--- config.mk ---
export PLATFORM = asap7
export DESIGN_NAME = mem_arbiter
export DESIGN_NICKNAME = d
export VERILOG_FILES = /design/src/rtl/mem_arbiter.sv
export SDC_FILE = /design/constraint.sdc
export NUM_CORES = 1
export LEC_CHECK = 0
export BUFFER_PORTS_ARGS = -buffer_cell BUFx2_ASAP7_75t_R
export CORE_UTILIZATION = 35
export CORNER = WC
export DETAILED_ROUTE_END_ITERATION = 10
export SLEW_MARGIN = 20
export SYNTH_ARGS = -nofsm -noshare
export SYNTH_HDL_FRONTEND = slang
export SYNTH_SLANG_ARGS = --single-unit
--- constraint.sdc ---
# times in ps, capacitances in fF
create_clock -name clk -period 455 [get_ports clk]
set_clock_uncertainty 15 [all_clocks]
set_input_delay 0 -clock clk [delete_from_list [all_inputs] [get_ports clk]]
set_output_delay 0 -clock clk [all_outputs]
set_load 2 [all_outputs]
--- src/rtl/mem_arbiter.sv ---
// -----------------------------------------------------------------------------
// mem_arbiter
// Arbitrates an instruction-fetch requester (I, read-only) and a data
// requester (D, read/write) onto one shared memory port. At most one
// transaction is in flight. FSM: IDLE -> ISSUE -> WAIT -> RESP -> IDLE.
//
// Configuration macro: MEM_ARB_RR_EN
//   defined   : round-robin on conflict (last_owner bit, reset to I)
//   undefined : fixed priority, D wins on conflict
//
// Ports
//   clk, reset            : single clock, synchronous active-high reset
//   i_req/i_addr          : I request and address
//   i_ack/i_rdata         : I one-cycle acknowledge, held read data
//   d_req/d_we/d_addr     : D request, write enable and address
//   d_wd/d_wmask          : D write data and byte mask
//   d_ack/d_rdata         : D one-cycle acknowledge, held read data
//   mem_req/mem_we/mem_a  : shared port request, write enable, address
//   mem_wd/mem_wmask      : shared port write data and byte mask
//   mem_gnt               : memory accepted the request (ISSUE only)
//   mem_rvalid/mem_rd     : completion and read data (WAIT only)
//   busy                  : high whenever the FSM is not in IDLE
// -----------------------------------------------------------------------------
module mem_arbiter #(
  parameter int ADDR_W = 32,
  parameter int DATA_W = 32
) (
  input  logic                clk,
  input  logic                reset,
  input  logic                i_req,
  input  logic [ADDR_W-1:0]   i_addr,
  output logic                i_ack,
  output logic [DATA_W-1:0]   i_rdata,
  input  logic                d_req,
  input  logic                d_we,
  input  logic [ADDR_W-1:0]   d_addr,
  input  logic [DATA_W-1:0]   d_wd,
  input  logic [DATA_W/8-1:0] d_wmask,
  output logic                d_ack,
  output logic [DATA_W-1:0]   d_rdata,
  output logic                mem_req,
  output logic                mem_we,
  output logic [ADDR_W-1:0]   mem_a,
  output logic [DATA_W-1:0]   mem_wd,
  output logic [DATA_W/8-1:0] mem_wmask,
  input  logic                mem_gnt,
  input  logic                mem_rvalid,
  input  logic [DATA_W-1:0]   mem_rd,
  output logic                busy
);

  typedef enum logic [1:0] {
    ST_IDLE  = 2'd0,
    ST_ISSUE = 2'd1,
    ST_WAIT  = 2'd2,
    ST_RESP  = 2'd3
  } state_t;

  localparam logic OWN_I = 1'b0;
  localparam logic OWN_D = 1'b1;

  state_t              state_q, state_d;
  logic                owner_q, owner_d;
  logic                we_q, we_d;
  logic [ADDR_W-1:0]   addr_q, addr_d;
  logic [DATA_W-1:0]   wd_q, wd_d;
  logic [DATA_W/8-1:0] wmask_q, wmask_d;
  logic [DATA_W-1:0]   i_rdata_q, i_rdata_d;
  logic [DATA_W-1:0]   d_rdata_q, d_rdata_d;
  logic                mem_req_q, i_ack_q, d_ack_q, busy_q;
  logic                sel_d_s;

`ifdef MEM_ARB_RR_EN
  logic last_owner_q, last_owner_d;

  // Round-robin pick: on conflict the port that did not win last time wins.
  always_comb begin
    sel_d_s = d_req && (!i_req || (last_owner_q == OWN_I));
  end
`else
  // Fixed priority pick: D wins whenever it requests.
  always_comb begin
    sel_d_s = d_req;
  end
`endif

  // Next-state and datapath latch logic.
  always_comb begin
    state_d   = state_q;
    owner_d   = owner_q;
    we_d      = we_q;
    addr_d    = addr_q;
    wd_d      = wd_q;
    wmask_d   = wmask_q;
    i_rdata_d = i_rdata_q;
    d_rdata_d = d_rdata_q;
`ifdef MEM_ARB_RR_EN
    last_owner_d = last_owner_q;
`endif
    case (state_q)
      ST_IDLE: begin
        if (i_req || d_req) begin
          state_d = ST_ISSUE;
`ifdef MEM_ARB_RR_EN
          last_owner_d = sel_d_s ? OWN_D : OWN_I;
`endif
          if (sel_d_s) begin
            owner_d = OWN_D;
            we_d    = d_we;
            addr_d  = d_addr;
            wd_d    = d_wd;
            wmask_d = d_wmask;
          end else begin
            // I port is read-only: never a write, never a byte mask.
            owner_d = OWN_I;
            we_d    = 1'b0;
            addr_d  = i_addr;
            wd_d    = '0;
            wmask_d = '0;
          end
        end else begin
          state_d = ST_IDLE;
        end
      end
      ST_ISSUE: begin
        if (mem_gnt) begin
          state_d = ST_WAIT;
        end else begin
          state_d = ST_ISSUE;
        end
      end
      ST_WAIT: begin
        // Writes complete on rvalid too; the returned data is stored anyway.
        if (mem_rvalid) begin
          state_d = ST_RESP;
          if (owner_q == OWN_D) begin
            d_rdata_d = mem_rd;
          end else begin
            i_rdata_d = mem_rd;
          end
        end else begin
          state_d = ST_WAIT;
        end
      end
      ST_RESP: begin
        state_d = ST_IDLE;
      end
      default: begin
        state_d = ST_IDLE;
      end
    endcase
  end

  // State, datapath and output registers; outputs are decoded from state_d
  // so that they are registered and line up with the state they belong to.
  always_ff @(posedge clk) begin
    if (reset) begin
      state_q   <= ST_IDLE;
      owner_q   <= OWN_I;
      we_q      <= 1'b0;
      addr_q    <= '0;
      wd_q      <= '0;
      wmask_q   <= '0;
      i_rdata_q <= '0;
      d_rdata_q <= '0;
      mem_req_q <= 1'b0;
      i_ack_q   <= 1'b0;
      d_ack_q   <= 1'b0;
      busy_q    <= 1'b0;
`ifdef MEM_ARB_RR_EN
      last_owner_q <= OWN_I;
`endif
    end else begin
      state_q   <= state_d;
      owner_q   <= owner_d;
      we_q      <= we_d;
      addr_q    <= addr_d;
      wd_q      <= wd_d;
      wmask_q   <= wmask_d;
      i_rdata_q <= i_rdata_d;
      d_rdata_q <= d_rdata_d;
      mem_req_q <= (state_d == ST_ISSUE);
      i_ack_q   <= (state_d == ST_RESP) && (owner_d == OWN_I);
      d_ack_q   <= (state_d == ST_RESP) && (owner_d == OWN_D);
      busy_q    <= (state_d != ST_IDLE);
`ifdef MEM_ARB_RR_EN
      last_owner_q <= last_owner_d;
`endif
    end
  end

  assign mem_req   = mem_req_q;
  assign mem_we    = we_q;
  assign mem_a     = addr_q;
  assign mem_wd    = wd_q;
  assign mem_wmask = wmask_q;
  assign i_ack     = i_ack_q;
  assign d_ack     = d_ack_q;
  assign i_rdata   = i_rdata_q;
  assign d_rdata   = d_rdata_q;
  assign busy      = busy_q;

endmodule

==> results of run 1 <==
==> cell type report <==
type / count / area (µm²)
clock buffer: 23 / 5.07
tap: 122 / 3.56
timing repair buffer: 793 / 58.3
sequential: 140 / 40.8
clock inverter: 8 / 0.991
multi-input combinational: 320 / 36.6
inverter: 210 / 9.23
fill: 1306 / 118
==> placed cells by master, fill, tap and decap left out, types with 6 or more instances in the layout <==
master	Yosys	final
BUFx3_ASAP7_75t_R	11	6
AOI211x1_ASAP7_75t_R	32	32
NAND2x1_ASAP7_75t_R	32	32
AND2x2_ASAP7_75t_R	40	40
DFFHQNx1_ASAP7_75t_R	140	139
INVx1_ASAP7_75t_R	210	208
OR3x1_ASAP7_75t_R	33	33
BUFx2_ASAP7_75t_R	106	781
OAI22x1_ASAP7_75t_R	37	37
OR4x1_ASAP7_75t_R	32	32
OA211x2_ASAP7_75t_R	98	98
BUFx10_ASAP7_75t_R	0	17
==> Yosys cell counts (all sizes together), types with 4 or more instances <==
master / number
INV: 210
DFFHQN: 140
BUF: 127
OA211: 98
AND2: 40
OAI22: 37
NAND2: 33
OR3: 33
AOI211: 32
OR4: 32
NOR2: 4
OA21: 4
==> final timing paths <==
check,to,slack (ps),cells after the start
worst max register to register,mem_a[29],10,6
worst max-delay path,mem_a[29],10,6
worst min-delay path,mem_a[7],-27,6
worst min register to register,mem_a[31],96,2
==> cell families (layout without fill, tap and decap cells) <==
| logic type | Yosys count | count (layout) | synth area share (%) |
|---|---|---|---|
| buf+inv | 337 | 1034 | 20.0 |
| compound gates | 173 | 173 | 23.8 |
| simple gates | 146 | 146 | 13.8 |
| flops | 140 | 140 | 42.2 |
| xor+xnor | 1 | 1 | 0.166 |
==> per-layer routing <==
layer  routed length, µm  track usage, %
M7                     0               0
M6                     0               0
M5                   159            3.72
M4                   325            4.98
M3                  1430            17.1
M2                   997            18.5
==> through the flow <==
step                std cells  setup WS (ps)  hold slack, ps  cell area (µm²)
finish                   1616           9.53           -26.7              155
global route             1616          -1.99           -30.0              155
CTS                      1343           18.0           -79.9              135
detailed placement       1084           65.3            45.5              112
global placement         1084           70.1            45.3              112
floorplan                 797           87.8            17.8             96.7
==> state kept, by name, summed over array words and instances, names as in the netlist <==
signal and cells:
d_ack 1, state_q 2, owner_q 1, mem_wd 32
i_rdata 32, i_ack 1, mem_wmask 4, busy 1
mem_we 1, mem_req 1, d_rdata 32, mem_a 32
==> report_power, final <==
group,total (mW),switching [mW],leakage (nW),internal [mW]
logic,0.217,0.0987,1580,0.117
registers,0.329,0.0117,371,0.316
clock network,0.317,0.124,120,0.193
==> repair_timing <==
action,in CTS,in global routing
setup endpoints to repair,0,2
setup buffers,0,2
hold buffers,228,271
endpoints found under the hold margin,139,102
==> critical path, stage by stage, from the launching register on <==
cell and delay, ps:
DFFHQNx1_ASAP7_75t_R 105, OA211x2_ASAP7_75t_R 81, BUFx3_ASAP7_75t_R 55, OA211x2_ASAP7_75t_R 69, BUFx2_ASAP7_75t_R 32, AOI211x1_ASAP7_75t_R 24, BUFx2_ASAP7_75t_R 40
==> results, run 1 <==
- Wires add up to 2920 µm.
- For this run, the number of Yosys warnings is 1.
- The normalized max-slew margin is 36.6%.
- The post-synthesis cell count is 797.
- The number of port buffers is 275.
- The first-pass GRT wire length is 4000 µm.
- Entering global routing, the biggest net connects 66 pins.
- The fraction of registers with async set or reset after synthesis is 0%.
- The area added between synthesis and finish is 59.8%.
- The number of max-slew violations in the final report is 0.
- The source-to-sink clock delay at the later pin of the worst-skew pair is 121 ps.
- Hold timing on the final database bottoms out at a slack of -26.7 ps.
- The first-pass iteration count of the detailed router is 4.
- The launch point of the worst path is state_q[0].
- The primary flip-flop cell chosen by synthesis mapping is DFFHQNx1_ASAP7_75t_R.
- The critical path data required time is 542 ps.
- At the end of the flow, the number of nets in the layout was 1,621.
- The peak supply drop is 0.00348 V.
- After clock tree synthesis, the repair step resized 0 gates.
- The all-layer global routing usage is 8.95%.
- The clock tree synthesis step divided the H-tree into 4 levels.
- The initial utilization of the core area, before any placement, comes to 35.4%.
- The shortest clock period the worst path allows after layout is 445 ps.
- The number of DRC markers in iteration 0 is 183.
- The number of diodes added for antenna fixing is 0.
- The total setup violations reported at the end of the flow is 0.
- In this run, distinct cell masters in the synthesized netlist total 23.
- Once layout is complete, the utilization of the core stands at 56.6%.
- The deepest clock path buffer count is 2.
- The arrival time at the worst endpoint is 532 ps.
- Summed over all cells, the static leakage comes to 2070 nW.
- The I/O pin count is 276.
- Summing every instance area after synthesis gives 96.7 µm².
- Measured along the x axis, the die boundary spans 18.6 µm.
- The worst register-to-register path begins at state_q[0].
- In this run the remaining antenna-violating nets after routing total 0.
- The classification of the worst-slack hold path is input port to register.
- The maximum frequency from static timing analysis is 2240 MHz.
- The vias per cell is 5.97.
- Buffers inserted during clock tree synthesis total 17.
- CTS saw 140 sinks.
- Of all cell types, the one taking the most synthesized area is DFFHQNx1_ASAP7_75t_R.
- The number of max-cap violations is 0.
- Dividing the final minimum period by the clock period gives 97.9%.
- The checks that failed: hold timing.
- The HPWL after detailed placement is 1630 µm.
- The top cell type by area accounts for 42.2% of the synthesized area.
- The run finished, with violations left.
- The startpoint of the lowest-slack hold path is d_addr[7].
- After synthesis, flip-flops and latches occupy 42.2% of the total area.
- The floorplan has 61 rows.
- By area the synthesized netlist is led by DFFHQNx1_ASAP7_75t_R 42%, OA211x2_ASAP7_75t_R 12%, INVx1_ASAP7_75t_R 9.5%.
- The number of global-route vias before repair is 8,186.
- In this run the power density over the cells is 5580 nW/µm².
- The routed layout has 9,648 vias.
- STA classifies the critical path endpoint as a register.
- Counting flops and latches in the post-synthesis netlist gives 140.
- The full die area is 347 µm².
- The worst setup path is launched from a register.
- The floorplan step set the die height to 18.6 µm.
- The measured slew at the worst slew-check pin is 203 ps.
- The highest net fanout along the worst path is 23.
- For this run the aggregate overflow at the end of global routing stands at 0.
- After clock tree synthesis, the clock-pin slew on the worst setup and hold paths is 23 ps.
- The average wire per standard cell is 1.80 µm.
- The final total power is 0.863 mW.
- In this run the clock root is driven by a BUFx4_ASAP7_75t_R.
- The worst setup path is of the register to register kind.
- The CTS tree is built.
- Each instance of the synthesized netlist takes up on average 0.121 µm².
- The area of the core is 273 µm².
- At the end of routability-driven placement, the weighted congestion stood at 0.554.
- The number of hold violations in the final report is 6.
- The number of remaining DRC errors is 0.
- Setup total negative slack on the finished layout was measured at 0 ps.
- The total nets after synthesis is 936.
- The share of layout cells above drive strength 1 is 65.1%.
Power figures use the tool's default switching activity.
==> run 2, diff against run 1 <==
--- a/config.mk
+++ b/config.mk
@@ -6,9 +6,12 @@
 export NUM_CORES = 1
 export LEC_CHECK = 0
 export BUFFER_PORTS_ARGS = -buffer_cell BUFx2_ASAP7_75t_R
-export CORE_UTILIZATION = 35
+export CELL_PAD_IN_SITES_DETAIL_PLACEMENT = 0
+export CELL_PAD_IN_SITES_GLOBAL_PLACEMENT = 2
+export CORE_UTILIZATION = 31
 export CORNER = WC
 export DETAILED_ROUTE_END_ITERATION = 10
+export PLACE_DENSITY_LB_ADDON = 0.1
 export SLEW_MARGIN = 20
 export SYNTH_ARGS = -nofsm -noshare
 export SYNTH_HDL_FRONTEND = slang
==> results, run 2 (same netlist as run 1, synthesis figures left out) <==
- The count of antenna-violating nets left after detailed routing was 0 (unchanged).
- The full die area was 387 µm² (+11%).
- The sum of M3 wire segment lengths after detailed routing is 1280 µm (-10%).
- The maximum frequency from static timing analysis is 2290 MHz (+2.1%).
- The routability-driven placement congestion ratio is 0.538 (-2.8%).
- The all-layer global routing usage is 8.07% (-0.88 points).
- The number of max-slew violations in the final report was 0 (unchanged).
- The clock slew at the register clock pins of the worst setup and hold paths is 23 ps (about the same).
- The deepest clock path buffer count is 2 (unchanged).
- The number of max-cap violations came to 0 (unchanged).
- The I/O pin count is 276 (unchanged).
- The post-route fraction of the period consumed by the critical path was 95.9% (-2.0 points).
- Setup repair after global routing left no endpoint under its margin.
- The measured slew at the worst slew-check pin is 188 ps (-14.8 ps).
- The HPWL after detailed placement came to 1760 µm (+8.1%).
- The clock tree root driver cell is BUFx4_ASAP7_75t_R.
- The number of buffers created by CTS is 17 (unchanged).
- The total global routing overflow is 0 (unchanged).
- The highest net fanout along the worst path came to 38 (+65%).
- The number of standard-cell rows in the floorplan is 65 (+6.6%).
- The area of the core is 309 µm² (+13%).
- The first-pass iteration count of the detailed router is 4 (unchanged).
- The pin count of the biggest net entering global routing was 60 (-9.1%).
- The combinational power share is 24.6% (-0.6 points).
- The M2 layer wirelength in the final routing was 1060 µm (+6.1%).
- The first-pass GRT wire length is 3930 µm (-1.6%).
- The start-to-end type of the worst setup path is register to register.
- The total clock sinks was 140 (unchanged).
- The switching power is 0.230 mW (-1.7%).
- The shortest clock period the worst path allows after layout came to 436 ps (-9.22 ps).
- The number of hold violations in the final report is 13 (+7).
- The vias after detailed routing was 9,226 (-4.4%).
- In the layout the commonest cells are 787 x BUFx2_ASAP7_75t_R, 209 x INVx1_ASAP7_75t_R, 139 x DFFHQNx1_ASAP7_75t_R.
- The number of port buffers is 275 (unchanged).
- The number of global-route vias before repair is 7,980 (-2.5%).
- The routed length on M4 is 257 µm (-21%).
- Leaving out fill and tap cells, the most frequent cell in the layout is BUFx2_ASAP7_75t_R.
- The count of filler cells inserted in the layout was 1,763 (+35%).
- The critical path data required time is 556 ps (+15 ps).
- The vias per cell is 5.65 (-5.4%).
- Routed signal wires occupy layers up through M5.
- The clock power share is 37.8% (+1.1 points).
- The number of nets in the layout is 1,629 (+0.49%).
- The final reports fail on hold timing.
- The peak supply drop is 0.00222 V (-36%).
- The number of remaining DRC errors is 0 (unchanged).
- The normalized max-slew margin is 41.2% (+4.6 points).
- The worst setup path is captured at a register.
- The number of DRC markers in iteration 0 was 149 (-19%).
- The initial cell density of the core is 31.3% (-4.1 points).
- The internal power contribution is 0.640 mW (+2.2%).
- The setup TNS is 0 ps (unchanged).
- The part of the power in registers is 37.6% (-0.5 points).
- The source-to-sink clock delay at the later pin of the worst-skew pair is 124 ps (+3 ps).
- The width of the chip is 19.7 µm (+5.6%).
- The classification of the worst-slack hold path is input port to register.
- The CTS tree is built.
- The area added between synthesis and finish is 61.1%.
- The leakage power is 2090 nW (+1.3%).
- The total setup violations reported at the end of the flow came to 0 (unchanged).
- The average wire per standard cell is 1.68 µm (-7.1%).
- The power density normalized to cell area is 5600 nW/µm² (+0.31%).
- The run finished, with violations left.
- The arrival time at the worst endpoint is 538 ps (+5 ps).
- The H-tree depth reported by CTS is 4 (unchanged).
- The number of diodes added for antenna fixing is 0 (unchanged).
- The sum of routed wire length over all layers is 2740 µm (-6.1%).
- The switching part of the total is 26.4% (-0.76 points).
- The startpoint kind of the worst setup timing path is a register.
- The die span in y came to 19.7 µm (+5.6%).
- The hold slack is -55.4 ps (-28.7 ps).
- The share of layout cells above drive strength 1 is 65.2% (+0.14 points).
==> run 2: power by group through the flow <==
stage	Combinational [mW]	Sequential (mW)	Clock (mW)
after floorplan	0.109	0.336	0
after global placement	0.150	0.337	0
after detailed placement	0.149	0.337	0
after CTS	0.185	0.328	0.335
after global routing	0.228	0.329	0.345
final	0.215	0.328	0.329
==> run 2: layout make-up <==
class                   count  area (µm²)  share of cell area [%]
flip-flops and latches    140        40.8                    26.2
inverters                 210        9.21                    5.91
multi-input cells         320        36.6                    23.5
repair buffers            801        59.0                    37.9
clock inverters             7       0.889                   0.571
well taps                 130        3.79                    2.43
clock buffers              25        5.48                    3.52
==> run 2: worst paths after layout <==
path / cells after the start / endpoint / slack [ps] / from
setup / recovery: 6 / mem_wd[29] / 19 / state_q[1]
hold / removal: 5 / mem_a[20] / -55 / d_addr[20]
setup reg to reg: 6 / mem_wd[29] / 19 / state_q[1]
hold reg to reg: 1 / mem_a[0] / 70 / mem_a[0]
==> run 2: timing repair <==
action,4_1_cts,5_1_grt
hold buffers,228,274
endpoints found under the setup margin,0,1
endpoints found under the hold margin,140,135
gates resized for setup,0,0
setup buffers,0,4
==> run 2: critical path, stage by stage, from the launching register on <==
cell and delay, ps:
DFFHQNx2_ASAP7_75t_R 103, BUFx2_ASAP7_75t_R 82, NAND3x1_ASAP7_75t_R 43, BUFx6f_ASAP7_75t_R 66, OAI22x1_ASAP7_75t_R 33, BUFx2_ASAP7_75t_R 36
AND2x2_ASAP7_75t_R 28
==> run 2: per-stage QoR <==
step | power (mW) | instance area [µm²] | std cells | worst slack (ps) | util, %
2_1_floorplan | 0.445 | 96.7 | 797 | 87.8 | -
6_report | 0.872 | 156 | 1633 | 18.7 | 50.4
3_3_place_gp | 0.487 | 113 | 1095 | 61.8 | 36.4
3_5_place_dp | 0.486 | 113 | 1095 | 59.0 | 36.4
5_1_grt | 0.901 | 156 | 1633 | 0.308 | 50.4
4_1_cts | 0.848 | 136 | 1355 | 14.9 | 43.9
==> run 2: layer usage <==
layer,up-vias,GRT usage (%)
M5,0,3.01
M1,3892,-
M3,435,15.0
M4,153,4.57
M2,4746,17.1
M6,0,0
M7,-,0
==> run 3, diff against run 2 <==
==> config.mk (replaced) <==
export PLATFORM = asap7
export DESIGN_NAME = mem_arbiter
export DESIGN_NICKNAME = d
export VERILOG_FILES = /design/src/rtl/mem_arbiter.sv
export SDC_FILE = /design/constraint.sdc
export NUM_CORES = 1
export LEC_CHECK = 0
export ABC_AREA = 1
export BUFFER_PORTS_ARGS = -buffer_cell BUFx2_ASAP7_75t_R
export CORE_UTILIZATION = 35
export CORNER = WC
export CTS_CLUSTER_SIZE = 10
export DETAILED_ROUTE_END_ITERATION = 10
export SLEW_MARGIN = 20
export SYNTH_ARGS = -nofsm -noshare
export SYNTH_HDL_FRONTEND = slang
export SYNTH_SLANG_ARGS = --single-unit
==> results, run 3 <==
- The internal power contribution is 0.634 mW (-0.98%).
- The combinational power share is 25.3% (+0.7 points).
- The source-to-sink clock delay at the later pin of the worst-skew pair is 124 ps (about the same).
- The flip-flop and latch count after synthesis is 140 (unchanged).
- The start-to-end type of the worst setup path is register to register.
- The number of max-slew violations in the final report came to 0 (unchanged).
- The area share of the largest cell type after synthesis is 38.7% (-3.6 points).
- The primary flip-flop cell chosen by synthesis mapping is DFFHQNx1_ASAP7_75t_R.
- The width of the chip was 19.4 µm (-1.5%).
- The clock slew at the register clock pins of the worst setup and hold paths is 24 ps (about the same).
- The final total power is 0.882 mW (+1.1%).
- The post-detailed-placement cell area is 126 µm² (+12%).
- The number of warning messages in the yosys log is 1 (unchanged).
- The pin count of the biggest net entering global routing is 67 (+12%).
- From synthesis to final layout, the design area changed by 64.1%.
- The H-tree depth reported by CTS is 4 (unchanged).
- The clock tree root driver cell is BUFx4_ASAP7_75t_R.
- The checks that failed: hold timing.
- The worst-case reg-to-reg path depth is 7 (+1).
- The all-layer global routing usage came to 8.88% (+0.81 points).
- The critical path data required time is 556 ps (about the same).
- Sorting the synthesized cells by area gives the leading types as DFFHQNx1_ASAP7_75t_R 39%, NAND3x1_ASAP7_75t_R 9.9%, OAI21x1_ASAP7_75t_R 7.2%.
- The total global routing overflow is 0 (unchanged).
- The share of layout cells above drive strength 1 is 59.2% (-6.0 points).
- The sequential cell area in the final layout came to 40.9 µm² (about the same).
- The routability-driven placement congestion ratio is 0.551 (+2.4%).
- The CTS tree is built.
- The post-route fraction of the period consumed by the critical path is 96.8% (+0.88 points).
- The die span in y is 19.4 µm (-1.5%).
- The placed instance count is 1,193 (+8.9%).
- The number of nets in the layout was 1,775 (+9.0%).
- Summed over all instances, the cell type with the most area after synthesis is DFFHQNx1_ASAP7_75t_R.
- The startpoint kind of the worst setup timing path is a register.
- In the layout the commonest cells are 826 x BUFx2_ASAP7_75t_R, 141 x INVx1_ASAP7_75t_R, 139 x DFFHQNx1_ASAP7_75t_R.
- The maximum frequency from static timing analysis is 2270 MHz (-0.91%).
- The deepest clock path buffer count is 2 (unchanged).
- INVx1_ASAP7_75t_R is the most common cell in the netlist.
- The number of hold violations in the final report was 14 (+1).
- The peak supply drop came to 0.00220 V (-1.1%).
- The shortest clock period the worst path allows after layout is 440 ps (+4.02 ps).
- The highest net fanout along the worst path came to 21 (-45%).
- The average wire per standard cell is 1.71 µm (+2.2%).
- The normalized max-slew margin is 34.3% (-7.0 points).
- The number of DRC markers in iteration 0 is 132 (-11%).
- The vias per cell is 5.71 (+1.1%).
- The area of combinational cells with multiple inputs came to 52.1 µm² (+42%).
- The full die area is 375 µm² (-2.9%).
- The count of filler cells inserted in the layout was 1,413 (-20%).
- The worst slack at placement is 60.1 ps (+1.09 ps).
- The number of diodes added for antenna fixing is 0 (unchanged).
- The mean cell area of the mapped netlist came to 0.127 µm² (+4.5%).
- The flow ran to the end, but the final reports show violations.
- The power density normalized to cell area is 5090 nW/µm² (-9.1%).
- The switching power was 0.246 mW (+6.9%).
- The area of the core is 300 µm² (-3.0%).
- The first-pass GRT wire length came to 4220 µm (+7.3%).
- The first-pass iteration count of the detailed router was 4 (unchanged).
- The category of the worst setup path capture point is a register.
- The total setup violations reported at the end of the flow is 0 (unchanged).
- The I/O pin count came to 276 (unchanged).
- The number of remaining DRC errors is 0 (unchanged).
- The worst hold path cell count is 4 (-1).
- The post-synth design cell area is 106 µm² (+9.2%).
- The post-synthesis cell count is 833 (+4.5%).
- The part of the power in registers is 36.6% (-1.0 points).
- The total nets after synthesis is 972 (+3.8%).
- The measured slew at the worst slew-check pin is 210 ps (+22.3 ps).
- The proportion of synthesized chip area in sequential cells is 38.7% (-3.6 points).
- The total clock sinks is 140 (unchanged).
- The HPWL after detailed placement was 1800 µm (+2.4%).
- The sum of routed wire length over all layers is 3040 µm (+11%).
- The leakage power was 2380 nW (+14%).
- The hold slack is -64.6 ps (-9.23 ps).
- The count of antenna-violating nets left after detailed routing is 0 (unchanged).
- The arrival time at the worst endpoint is 541 ps (+4 ps).
- The library cell used most frequently in the layout, excluding fill and tap cells, is BUFx2_ASAP7_75t_R.
- The setup TNS is 0 ps (unchanged).
- The clock power share came to 38.1% (+0.3 points).
- The final design area excluding fillers is 173 µm² (+11%).
- The number of standard-cell rows in the floorplan came to 64 (-1.5%).
- The final cell count without fillers is 1,777 (+8.8%).
- The number of port buffers was 275 (unchanged).
- The vias after detailed routing is 10.2k (+10%).
- The path class of the tightest hold or removal check is input port to register.
- The number of max-cap violations is 0 (unchanged).
- The fraction of registers with async set or reset after synthesis is 0% (unchanged).
- By count the netlist is led by 143 x INVx1_ASAP7_75t_R, 140 x DFFHQNx1_ASAP7_75t_R, 67 x NAND2x1_ASAP7_75t_R, 65 x NAND3x1_ASAP7_75t_R, 65 x OAI21x1_ASAP7_75t_R.
- The least setup slack across all paths after layout is 14.7 ps (-4.02 ps).
- Setup repair after global routing left no endpoint under its margin.
- The initial cell density of the core was 35.3% (+4.0 points).
- The number of buffers created by CTS came to 17 (unchanged).
- The number of global-route vias before repair was 8,729 (+9.4%).
- The number of different library cells in the post-synthesis netlist is 21 (-8.7%).
- The switching part of the total is 27.9% (+1.5 points).
==> run 3: changes by cell type after synthesis, sizes merged, moves of 33 or more <==
cell	before	now
NAND3	1	66
BUF	127	65
OA21	4	38
AOI21	1	64
AND3	1	34
OA211	98	0
OAI21	0	65
OR3	33	0
INV	210	147
OAI22	37	0
NOR2	4	76
NAND2	33	68
==> run 3: stage by stage <==
stage	hold slack, ps	utilization, %
floorplan	2.13	-
global placement	38.1	42.1
detailed placement	38.6	42.1
CTS	-81.9	50.2
global route	-69.8	57.9
finish	-64.6	57.9
==> run 3: cell families (layout without fill, tap and decap cells) <==
| family | count (synthesis) | after routing | share of synthesized area, % |
|---|---|---|---|
| flops | 140 | 140 | 38.7 |
| compound gates | 200 | 200 | 20.7 |
| simple gates | 281 | 281 | 28.7 |
| buf+inv | 212 | 1028 | 12.0 |
==> run 3: metal layers <==
metal | up-vias | routed length (µm) | track usage [%]
M1 | 4203 | - | -
M2 | 5177 | 1060 | 18.1
M3 | 603 | 1480 | 17.0
M4 | 163 | 359 | 5.41
M5 | 2 | 143 | 3.16
M6 | 2 | 0 | 0
M7 | - | 0 | 0
==> run 3: final cells by class <==
cell class / instances / area share (%)
Multi-Input combinational cell: 481 / 30.1
Inverter: 147 / 3.83
Tap cell: 128 / 2.15
Sequential cell: 140 / 23.6
Clock buffer: 24 / 3.18
Clock inverter: 8 / 0.421
Timing Repair Buffer: 849 / 36.8
==> run 3: power groups by stage <==
stage	clock network (mW)	registers, mW	logic [mW]
after global routing	0.348	0.324	0.234
final	0.336	0.323	0.223
after detailed placement	0	0.333	0.160
after floorplan	0	0.331	0.116
after CTS	0.339	0.323	0.181
after global placement	0	0.333	0.160
==> run 3: worst max-delay path: stages, from the launching register on <==
cell,delay (ps)
DFFHQNx1_ASAP7_75t_R,118
NAND3x2_ASAP7_75t_R,70
INVx6_ASAP7_75t_R,54
BUFx6f_ASAP7_75t_R,56
NAND3x1_ASAP7_75t_R,24
BUFx2_ASAP7_75t_R,34
AOI21x1_ASAP7_75t_R,13
BUFx2_ASAP7_75t_R,34
==> run 3: worst paths after layout <==
check                 to       start  slack (ps)
max          d_rdata[26]  state_q[0]          15
min            mem_a[11]  i_addr[11]         -65
max reg2reg  d_rdata[26]  state_q[0]          15
min reg2reg   i_rdata[4]  i_rdata[4]          79
==> run 3: timing repair <==
action                     in CTS  in global routing
hold buffers                  247                298
setup buffers                   0                  3
hold endpoints to repair      140                 84
setup endpoints to repair       0                 19
